File: src/rtl/manch_pkg.sv
// manch_pkg: shared state encoding and default constants for the Manchester frame transmitter
package manch_pkg;
  typedef enum logic [2:0] {IDLE, PRE, PAY, PAR, END} tx_state_t;
  localparam logic [7:0] MANCH_PREAMBLE = 8'b1111_1110;
  localparam int MANCH_BIT_CLKS = 16;
endpackage

File: src/rtl/manch_bit_timer.sv
// manch_bit_timer: bit-period divider, one-cycle bit_tick on the last clk of each bit
module manch_bit_timer #(
  parameter int BIT_CLKS = 16
) (
  input  logic clk,
  input  logic rst,
  input  logic clear,
  output logic bit_tick
);
  localparam int CW = $clog2(BIT_CLKS);
  logic [CW-1:0] cnt;
  assign bit_tick = cnt == CW'(BIT_CLKS - 1);
  always_ff @(posedge clk)
    if (rst || clear) cnt <= '0;
    else cnt <= bit_tick ? '0 : cnt + 1'b1;
endmodule

File: src/rtl/manch_tx_ctrl.sv
// manch_tx_ctrl: preamble/payload/parity frame sequencer for man_mod; MANCH_TX_PARITY_EN adds an even-parity bit
module manch_tx_ctrl
  import manch_pkg::*;
#(
  parameter int DATA_W = 16,
  parameter int PRE_W = 8,
  parameter logic [PRE_W-1:0] PREAMBLE = PRE_W'(MANCH_PREAMBLE),
  parameter int BIT_CLKS = MANCH_BIT_CLKS
) (
  input  logic              clk,
  input  logic              rst,
  input  logic              start,
  input  logic              abort,
  input  logic [DATA_W-1:0] data_in,
  output logic              busy,
  output logic              done,
  output logic              enc_enable,
  output logic              enc_data
);
  localparam int MX = PRE_W > DATA_W ? PRE_W : DATA_W;
  localparam int IW = MX > 1 ? $clog2(MX) : 1;
`ifdef MANCH_TX_PARITY_EN
  localparam tx_state_t POST_PAY = PAR;
`else
  localparam tx_state_t POST_PAY = END;
`endif
  tx_state_t state, state_nx;
  logic [IW-1:0] idx, idx_nx;
  logic [DATA_W-1:0] sr, sr_nx;
  logic bit_tick, accept, active, par_bit;
  assign active = state == PRE || state == PAY || state == PAR;
  assign accept = state == IDLE && start && !abort;
  manch_bit_timer #(.BIT_CLKS(BIT_CLKS)) u_timer (
    .clk(clk),
    .rst(rst),
    .clear(accept || (active && abort)),
    .bit_tick(bit_tick)
  );
  always_ff @(posedge clk)
    if (rst) begin
      state <= IDLE;
      idx <= '0;
      sr <= '0;
    end else begin
      state <= state_nx;
      idx <= idx_nx;
      sr <= sr_nx;
    end
`ifdef MANCH_TX_PARITY_EN
  // parity is taken at latch time because the shift register is consumed during PAY
  logic par;
  always_ff @(posedge clk)
    if (rst) par <= 1'b0;
    else if (accept) par <= ^data_in;
  assign par_bit = state == PAR && par;
`else
  assign par_bit = 1'b0;
`endif
  always_comb begin
    state_nx = state;
    idx_nx = idx;
    sr_nx = sr;
    if (accept) begin
      state_nx = PRE;
      idx_nx = IW'(PRE_W - 1);
      sr_nx = data_in;
    end else if (active && abort) state_nx = IDLE;
    else if (state == END) state_nx = IDLE;
    else if (active && bit_tick) begin
      idx_nx = idx - 1'b1;
      sr_nx = state == PAY ? sr << 1 : sr;
      if (idx == '0) begin
        state_nx = state == PRE ? PAY : state == PAY ? POST_PAY : END;
        idx_nx = state == PRE ? IW'(DATA_W - 1) : '0;
      end
    end
  end
  assign busy = active;
  assign enc_enable = active;
  assign done = state == END;
  assign enc_data = state == PRE ? |(PREAMBLE & (PRE_W'(1) << idx)) :
                    state == PAY ? sr[DATA_W-1] : par_bit;
endmodule

File: config.mk
export PLATFORM = ihp-sg13g2
export DESIGN_NAME = manch_tx_ctrl
export DESIGN_NICKNAME = d
export VERILOG_FILES = /design/src/rtl/manch_pkg.sv /design/src/rtl/manch_bit_timer.sv /design/src/rtl/manch_tx_ctrl.sv
export SDC_FILE = /design/constraint.sdc
export NUM_CORES = 1
export LEC_CHECK = 0
export BUFFER_PORTS_ARGS = -buffer_cell sg13g2_buf_2
export CAP_MARGIN = 25
export CELL_PAD_IN_SITES_DETAIL_PLACEMENT = 0
export CELL_PAD_IN_SITES_GLOBAL_PLACEMENT = 1
export CORE_MARGIN = 22
export CORE_UTILIZATION = 41
export CTS_BUF_LIST = sg13g2_buf_4
export DETAILED_ROUTE_END_ITERATION = 7
export PLACE_DENSITY = 0.82
export SYNTH_ARGS = -nofsm -noshare
export SYNTH_HDL_FRONTEND = slang
export SYNTH_HIERARCHICAL = 1
export SYNTH_SLANG_ARGS = --single-unit
export TNS_END_PERCENT = 1
File: constraint.sdc
create_clock -name clk -period 1.25 [get_ports clk]
set_input_delay 0.0625 -clock clk [delete_from_list [all_inputs] [get_ports clk]]
set_output_delay 0.0625 -clock clk [all_outputs]
set_load 0.01 [all_outputs]
==> results of run 1 <==
-- state kept, by name (all words and copies together), names as in the netlist --
register	flops
sr	16
idx	4
state	3
u_timer/cnt	4
-- cells in the final DEF (no fill, tap or decap), types with 2 or more instances in the layout --
cell type / instances
buf_4: 5
a221oi_1: 18
a21oi_1: 6
nor3_2: 2
nand2b_1: 3
dfrbpq_1: 27
nand2_1: 5
nor2_1: 22
inv_1: 4
buf_1: 18
o21ai_1: 3
and3_1: 2
xnor2_1: 2
nor2_2: 3
buf_2: 29
nor3_1: 20
nand3_1: 7
tiehi: 27
nand4_1: 4
and2_1: 16
-- per-stage QoR --
step / setup WS, ns / power [mW] / setup TNS (ns) / std cells / utilization, %
2_1_floorplan: 0.00527 / 1.36 / 0 / 192 / -
6_report: 0.0628 / 1.72 / 0 / 232 / 49.3
3_5_place_dp: -0.0274 / 1.40 / -0.0705 / 223 / 47.7
4_1_cts: 0.0229 / 1.74 / 0 / 229 / 49.0
3_3_place_gp: 0.0307 / 1.40 / 0 / 223 / 47.7
5_1_grt: -0.0101 / 1.78 / -0.0243 / 232 / 49.3
-- metal layers --
| layer | vias up | wire length (µm) | share of wire (%) | global-route usage [%] |
|---|---|---|---|---|
| Metal1 | 724 | - | - | - |
| Metal2 | 545 | 2600 | 54 | 10.5 |
| Metal3 | 21 | 2110 | 44 | 7.10 |
| Metal4 | 0 | 124 | 2.6 | 0.147 |
| Metal5 | - | 0 | 0 | 0 |
-- final timing paths --
path | start | endpoint | slack (ns) | cells after the start
setup / recovery | u_timer/cnt[1] | idx[3] | 0.06 | 6
hold / removal | rst | state[0] | 0.02 | 2
setup reg to reg | u_timer/cnt[1] | idx[3] | 0.06 | 6
hold reg to reg | sr[0] | sr[0] | 0.32 | 2
-- final cells by class --
class / instances / area, µm²
Clock buffer: 5 / 72.6
Clock inverter: 1 / 5.44
Fill cell: 397 / 3340
Inverter: 4 / 27.2
Multi-Input combinational cell: 121 / 1230
Sequential cell: 27 / 1320
Tie cell: 27 / 196
Timing Repair Buffer: 47 / 394
-- cell families (layout without fill, tap and decap cells) --
family | after synthesis | after routing
compound gates | 28 | 28
mux | 1 | 1
other cells | 2 | 27
buf+inv | 17 | 57
simple gates | 89 | 89
xor+xnor | 3 | 3
flops | 27 | 27
-- worst reg2reg max path: stages, from the launching register on --
cell and delay [ns]:
dfrbpq_1 0.21, nand3_1 0.12, nor2_2 0.09, nor2b_2 0.19
and4_1 0.21, mux2_1 0.17, nor3_1 0.07
-- report_power, final --
part / internal, mW / switching, mW / total (mW)
Combinational: 0.0659 / 0.0759 / 0.142
Sequential: 1.22 / 0.0205 / 1.25
Clock: 0.151 / 0.182 / 0.332
Total: 1.44 / 0.278 / 1.72
-- timing repair --
action	4_1_cts	5_1_grt
gates resized for setup	4	0
setup buffers	0	3
pin swaps	0	2
setup endpoints to repair	14	18
==> run summary, run 1 <==
first-pass GRT wire length = 7880 µm
Min Hold Slack = 0.0163 ns
post-route cell area = 3250 µm²
# hold bufs at CTS = 0
Ant. Diodes = 0
GP Congestion = 0.479
# rows = 21
Hold Vio Cnt, Final = 0
Post-Syn Area = 2860 µm²
antenna violations before repair = 0
commonest cells in the netlist = 27 x dfrbpq_1, 23 x nor2_1, 20 x nor3_1
CTS tree = built
Chip Height = 127 µm
CTS Buffer Depth = 2
Power Density = 529 nW/µm²
clock period minus worst slack = 1.19 ns
Clock Latency Late Sink = 0.20 ns
Setup Skew = 0.00644 ns
Pre-antenna DRT Iters = 4
overflow left after global routing = 0
max-fanout violation count = 0
DP Area = 3140 µm²
core area = 6590 µm²
post-synthesis sequential area ratio = 46.3%
Starting Density = 43.3%
status = complete, no violations
CP Launch Type = flip-flop
Max-cap violations = 0
count leader, synth = dfrbpq_1
normalized max-slew margin = 89.4%
vias in the first global route = 1368
XOR/XNOR Fraction of Synth Area = 1.52%
Crit Path Class = reg2reg
First DRT Iteration DRCs = 77
Min-Delay Path Class = in2reg
Cells after Synth = 167
Largest delay share family, worst path = simple AND/OR/NAND/NOR gates
Max Freq = 0.842 GHz
pin count of the biggest net entering global routing = 9
PortBufs = 23
clk root buf = buf_4
antenna-violating nets left = 0
Distinct cells, synth = 31
Residual DRC = 0
crit path buf inv count = 0
share of cells above drive strength 1 = 18.5%
worst-margin pin slew = 0.266 ns
Final setup viols = 0
peak supply drop = 5.46 mV
CTS Sinks = 27
# nets final = 253
CP max-delay cell = dfrbpq_1
Yosys reg bits = 27
crit share post-route = 95.0%
H-tree levels = 2
Simple-Gate Fraction of Synth Area = 28.5%
Die ar. = 16200 µm²
Area Overhead vs Synth = 13.8%
tap cells = 0
CP Capture Type = flip-flop
Clk pin slew, worst setup/hold paths = 0.05 ns
dpl hpwl = 3710 µm
CP Max Fanout = 7
mux contribution to synthesized area = 0.635%
Routed Wire Length = 4840 µm
post-synthesis compound-gate area fraction = 12.5%
CTS Buf Count = 5
Critical Path RT = 1.32 ns
die width = 127 µm
CP arrival = 1.25 ns
main combinational cell family by area after synthesis = simple AND/OR/NAND/NOR gates
critical path, cell by cell = nand3_1 -> nor2_2 -> nor2b_2 -> and4_1 -> mux2_1 -> nor3_1
total track usage = 4.33%
slowest stage delay, CP = 0.21 ns
top_reg_cell synth = dfrbpq_1
I/O pin total = 24
largest area contributor in the netlist = dfrbpq_1
YS warnings = 4
top cells by area, synth = dfrbpq_1 46%, a221oi_1 9.1%, nor3_1 6.4%
vias per inst = 5.56
routed len/inst = 20.8 µm
top-area cell type share of the netlist area = 46.3%
synthesized area per cell = 17.1 µm²
static leakage = 219 nW
vias post-DR = 1290
final slew viol count = 0
No activity file was read; power rests on OpenSTA's default activity.
==> run 2, diff against run 1 <==
PLACE_DENSITY = 0.79   (was 0.82)
clock period = 1.4 ns   (was 1.25 ns; I/O delays follow)
==> run 2 against run 1 <==
Worst hold slack improved by 0.018 ns. Routed wire length is 4.3% higher. Via count is 1.6% higher. Power shrank 10%. Non-clock buffer count fell by 7. Combinational power shrank 11%. Clock-buffer cell count unchanged. Global-route usage up 0.18 points. Worst setup slack improved by 0.063 ns. Critical path type unchanged. Largest cell class unchanged.
==> run summary, run 2 (same netlist as run 1, synthesis figures left out) <==
status = complete, no violations
part of the power in combinational logic = 8.2% (about the same)
register with the most flip-flops = sr
critical path, cell by cell = nand3_1 -> nor2_2 -> nor2b_2 -> buf_1 -> and2_1 -> a221oi_1 -> nor3_1
Area Overhead vs Synth = 12.0%
Clk pin slew, worst setup/hold paths = 0.05 ns (about the same)
DP Area = 3120 µm² (-0.87%)
normalized max-slew margin = 88.2% (-1.2 points)
CTS Sinks = 27 (unchanged)
Chip Height = 127 µm (unchanged)
share of cells above drive strength 1 = 17.3% (-1.2 points)
CP Max Fanout = 7 (unchanged)
Starting Density = 43.3% (unchanged)
RSZ-0062 raised after global routing = false
R2R setup slack = 0.13 ns (+0.06 ns)
Clock Latency Late Sink = 0.20 ns (about the same)
PortBufs = 23 (unchanged)
antenna violations before repair = 0 (unchanged)
antenna-violating nets left = 0 (unchanged)
CTS tree = built
Largest delay share family, worst path = simple AND/OR/NAND/NOR gates
clk root buf = buf_4
routed len/inst = 22.4 µm (+7.6%)
Max-cap violations = 0 (unchanged)
max-fanout violation count = 0 (unchanged)
First DRT Iteration DRCs = 62 (-19%)
PnR worst setup slack = 0.126 ns (+0.0631 ns)
Pre-antenna DRT Iters = 4 (unchanged)
Metal3 routed wirelength = 2170 µm (+3.2%)
biggest regs = sr (16), idx (4), u_timer/cnt (4)
Max Freq = 0.785 GHz (-6.8%)
vias post-DR = 1311 (+1.6%)
post-CTS sizing = 0 (-4)
Hold Vio Cnt, Final = 0 (unchanged)
vias in the first global route = 1404 (+2.6%)
CP max-delay cell = dfrbpq_1
Placed Instances = 219 (-1.8%)
Metal2 Routed Length = 2790 µm (+7.3%)
R2R depth = 7 (+1)
# hold bufs at CTS = 0 (unchanged)
Critical Path Stages = 7 (+1)
Routed Wire Length = 5050 µm (+4.3%)
sequential power share = 72.2% (-0.2 points)
slowest stage delay, CP = 0.22 ns (about the same)
Metal2 Use GR = 11.5% (+1.0 points)
Min-Delay Path Class = in2reg
post-route cell area = 3200 µm² (-1.6%)
I/O pin total = 24 (unchanged)
post-layout util = 48.5% (-0.80 points)
CP Capture Type = flip-flop
Min Hold Slack = 0.0338 ns (+0.0175 ns)
setup TNS = 0 ns (unchanged)
Ant. Diodes = 0 (unchanged)
pre-CTS setup slack = 0.118 ns (+0.146 ns)
P_int = 1.29 mW (-11%)
Largest register FFs = 16 (unchanged)
Critical Path RT = 1.46 ns (+0.14 ns)
Crit Path Class = reg2reg
Post-Layout Cell Count = 225 (-3.0%)
pin count of the biggest net entering global routing = 9 (unchanged)
total setup buffers inserted after CTS = 0 (unchanged)
total track usage = 4.51% (+0.18 points)
Residual DRC = 0 (unchanged)
CP Launch Type = flip-flop
core area = 6590 µm² (unchanged)
# nets final = 246 (-2.8%)
commonest non-fill, non-tap cells in the layout = 27 x dfrbpq_1, 27 x tiehi, 24 x buf_2
tap cells = 0 (unchanged)
grt Metal3 use = 7.08% (-0.022 points)
final slew viol count = 0 (unchanged)
CP arrival = 1.33 ns (+0.08 ns)
Sw Share = 16.5% (+0.35 points)
static leakage = 221 nW (+0.82%)
first-pass GRT wire length = 8240 µm (+4.6%)
Final setup viols = 0 (unchanged)
dpl hpwl = 3920 µm (+5.7%)
Power Density = 481 nW/µm² (-9.0%)
GP Congestion = 0.489 (+2.2%)
CTS Buffer Depth = 2 (unchanged)
# rows = 21 (unchanged)
peak supply drop = 3.67 mV (-33%)
Metal4 Usage GRT = 0% (-0.15 points)
Metal4 wire length = 77 µm (-38%)
crit path buf inv count = 1 (+1)
die width = 127 µm (unchanged)
Die ar. = 16200 µm² (unchanged)
clock power share = 19.6% (+0.3 points)
CTS Buf Count = 5 (unchanged)
Setup Skew = 0.00364 ns (-0.00280 ns)
H-tree levels = 2 (unchanged)
WHS Path Cells = 2 (unchanged)
overflow left after global routing = 0 (unchanged)
Pwr Total = 1.54 mW (-10%)
crit share post-route = 91.0% (-4.0 points)
vias per inst = 5.83 (+4.8%)
Top Usage Layer GRT = Metal2
worst-margin pin slew = 0.295 ns (+0.0291 ns)
P_sw = 0.255 mW (-8.5%)
clock period minus worst slack = 1.27 ns (+0.0869 ns)
[run 2: cell type report]
| cell class | count | area [µm²] |
|---|---|---|
| fill | 416 | 3390 |
| sequential | 27 | 1320 |
| multi-input combinational | 121 | 1230 |
| timing repair buffer | 40 | 341 |
| tie | 27 | 196 |
| clock buffer | 5 | 72.6 |
| inverter | 4 | 27.2 |
| clock inverter | 1 | 5.44 |
[run 2: layer usage]
layer,vias up,part of all wire (%)
Metal4,0,1.5
Metal3,16,43
Metal5,-,0
Metal1,707,-
Metal2,588,55
[run 2: final timing paths]
path | start | end
min | rst | u_timer/cnt[3]
max | u_timer/cnt[0] | sr[5]
max reg2reg | u_timer/cnt[0] | sr[5]
min reg2reg | sr[0] | sr[0]
[run 2: power by group through the flow]
stage               Combinational, mW  Clock, mW  Sequential, mW
detailed placement              0.125          0            1.13
global placement                0.122          0            1.13
CTS                             0.125      0.313            1.11
finish                          0.126      0.301            1.11
global route                    0.142      0.336            1.11
floorplan                      0.0945          0            1.12
==> run 3, diff against run 2 <==
PLACE_DENSITY = 0.8   (was 0.79)
SYNTH_HIERARCHICAL = not set   (was 1)
==> run 3 against run 2 <==
Routed wire length grew 8.0%. First-iteration DRC count grew 37%. Worst hold slack gained 0.017 ns. Register-to-register slack gained 0.09 ns. Largest cell class is now multi-input gates. Clock-buffer cell count is the same. Highest routed layer unchanged. Cell area grew 12%. Largest power group unchanged.
==> run summary, run 3 <==
Clk pin slew, worst setup/hold paths = 0.05 ns (about the same)
Area Overhead vs Synth = 16.5%
Ant. Diodes = 0 (unchanged)
vias post-DR = 1477 (+13%)
Power Density = 433 nW/µm² (-10%)
Max Freq = 0.845 GHz (+7.6%)
Starting Density = 42.8% (-0.52 points)
Pre-antenna DRT Iters = 4 (unchanged)
Hold Vio Cnt, Final = 0 (unchanged)
commonest non-fill, non-tap cells in the layout = 27 x dfrbpq_1, 27 x tiehi, 23 x buf_2
tap cells = 0 (unchanged)
clk root buf = buf_4
Min Hold Slack = 0.0507 ns (+0.0168 ns)
r2r startpoint = state[0]
FF-to-FF End = sr[8]
PnR worst setup slack = 0.216 ns (+0.0904 ns)
core area = 7190 µm² (+9.0%)
largest area contributor in the netlist = dfrbpq_1
top_reg_cell synth = dfrbpq_1
Crit Path Class = reg2reg
# rows = 22 (+4.8%)
static leakage = 236 nW (+6.7%)
register with the most flip-flops = sr
Die ar. = 17100 µm² (+5.0%)
RSZ-0062 raised after global routing = false
status = complete, no violations
H-tree levels = 2 (unchanged)
die width = 131 µm (+2.5%)
grt Metal3 use = 7.44% (+0.36 points)
CP Max Fanout = 8 (+1)
Largest register FFs = 16 (unchanged)
crit path from = state[0]
CTS Buffer Depth = 2 (unchanged)
post-layout util = 49.8% (+1.3 points)
R2R setup slack = 0.22 ns (+0.09 ns)
biggest regs = sr (16), idx (4), u_timer.cnt (4)
CTS Buf Count = 5 (unchanged)
Clock Latency Late Sink = 0.20 ns (about the same)
Max-cap violations = 0 (unchanged)
pin count of the biggest net entering global routing = 9 (unchanged)
CP arrival = 1.27 ns (-0.06 ns)
routed len/inst = 21.0 µm (-6.5%)
top-area cell type share of the netlist area = 43.0% (-3.3 points)
YS warnings = 1 (-3)
Residual DRC = 0 (unchanged)
Placed Instances = 254 (+16%)
CTS Sinks = 27 (unchanged)
clock period minus worst slack = 1.18 ns (-0.0904 ns)
Distinct cells, synth = 29 (-6.5%)
Post-Layout Cell Count = 260 (+16%)
Yosys reg bits = 27 (unchanged)
Critical Path End = sr[8]
CP Launch Type = flip-flop
dpl hpwl = 4340 µm (+11%)
GP Congestion = 0.482 (-1.4%)
post-CTS sizing = 0 (unchanged)
antenna violations before repair = 0 (unchanged)
CP Capture Type = flip-flop
commonest cells in the netlist = 27 x dfrbpq_1, 22 x a21oi_1, 19 x nand3_1, 19 x o21ai_1, 18 x nor2b_1
worst-margin pin slew = 0.315 ns (+0.0202 ns)
I/O pin total = 24 (unchanged)
Metal2 Use GR = 11.0% (-0.50 points)
normalized max-slew margin = 87.4% (-0.81 points)
total track usage = 4.51% (about the same)
antenna-violating nets left = 0 (unchanged)
# hold bufs at CTS = 0 (unchanged)
Chip Height = 131 µm (+2.5%)
synthesized area per cell = 15.4 µm² (-10%)
top cells by area, synth = dfrbpq_1 43%, mux2_1 9.4%, a21oi_1 6.5%
fillers = 438 (+5.3%)
overflow left after global routing = 0 (unchanged)
Metal4 Usage GRT = 0% (unchanged)
Post-Syn Area = 3080 µm² (+7.7%)
post-synthesis sequential area ratio = 43.0% (-3.3 points)
Setup Skew = 0.00324 ns (-0.000395 ns)
first-pass GRT wire length = 8760 µm (+6.3%)
First DRT Iteration DRCs = 85 (+37%)
final slew viol count = 0 (unchanged)
peak supply drop = 4.57 mV (+24%)
crit share post-route = 84.5% (-6.5 points)
Min-Delay Path Class = in2reg
pre-CTS setup slack = 0.224 ns (+0.106 ns)
vias in the first global route = 1532 (+9.1%)
Cells after Synth = 200 (+20%)
Final setup viols = 0 (unchanged)
R2R depth = 6 (-1)
Top Usage Layer GRT = Metal2
count leader, synth = dfrbpq_1
# nets final = 281 (+14%)
vias per inst = 5.68 (-2.5%)
total setup buffers inserted after CTS = 0 (unchanged)
PortBufs = 23 (unchanged)
max-fanout violation count = 0 (unchanged)
Critical Path RT = 1.49 ns (+0.03 ns)
Routed Wire Length = 5450 µm (+8.0%)
share of cells above drive strength 1 = 12.3% (-5.0 points)
setup TNS = 0 ns (unchanged)
CTS tree = built
-- run 3: changes by cell type after synthesis, moves of 8 or more --
cell	delta
and2_1	-14
a221oi_1	-17
buf_1	+8
a21oi_1	+16
nor2_1	-11
nand3_1	+12
mux2_1	+15
o21ai_1	+16
nor3_1	-11
nor2b_1	+18
-- run 3: final cells by class --
| type | count | area (µm²) | area share (%) |
|---|---|---|---|
| clock buffer | 5 | 72.6 | 2.03 |
| clock inverter | 1 | 5.44 | 0.152 |
| inverter | 5 | 27.2 | 0.760 |
| multi-input combinational | 150 | 1570 | 44.0 |
| sequential | 27 | 1320 | 36.9 |
| tie | 27 | 196 | 5.47 |
| timing repair buffer | 45 | 383 | 10.7 |
-- run 3: per-stage QoR --
stage | total power, mW | cell area (µm²)
2_1_floorplan | 1.21 | 3260
3_3_place_gp | 1.26 | 3500
3_5_place_dp | 1.27 | 3500
4_1_cts | 1.56 | 3580
5_1_grt | 1.61 | 3580
6_report | 1.55 | 3580
-- run 3: cells by family (layout without fill, tap and decap cells) --
logic type | count (synthesis) | in the layout | synth area share, %
compound gates | 45 | 45 | 13.8
simple gates | 85 | 85 | 26.1
xor+xnor | 4 | 4 | 1.89
buf+inv | 22 | 56 | 5.55
other cells | 1 | 27 | 0.236
mux | 16 | 16 | 9.44
flops | 27 | 27 | 43.0
-- run 3: how the worst min path moves through the flow --
| stage | startpoint | end | depth (start not counted) |
|---|---|---|---|
| after detailed placement | rst | state[0] | 2 |
| after floorplan | data_in[0] | sr[0] | 2 |
| final | rst | state[0] | 2 |
| after global placement | data_in[0] | sr[0] | 3 |
| after CTS | rst | state[0] | 2 |
| after global routing | rst | state[0] | 2 |
-- run 3: layer usage --
metal / wire length [µm] / vias up
Metal1: - / 822
Metal3: 2380 / 12
Metal5: 0 / -
Metal2: 3010 / 643
Metal4: 60 / 0
-- run 3: critical path: stages, from the launching register on --
cell	delay [ns]
dfrbpq_1	0.25
nor4_2	0.19
buf_1	0.14
buf_1	0.17
nand3_1	0.13
a21oi_1	0.09
mux2_1	0.11
-- run 3: power by group --
| group | switching (mW) | internal, mW |
|---|---|---|
| Sequential | 0.0168 | 1.07 |
| Combinational | 0.0914 | 0.0744 |
| Clock | 0.165 | 0.134 |
| Total | 0.273 | 1.28 |
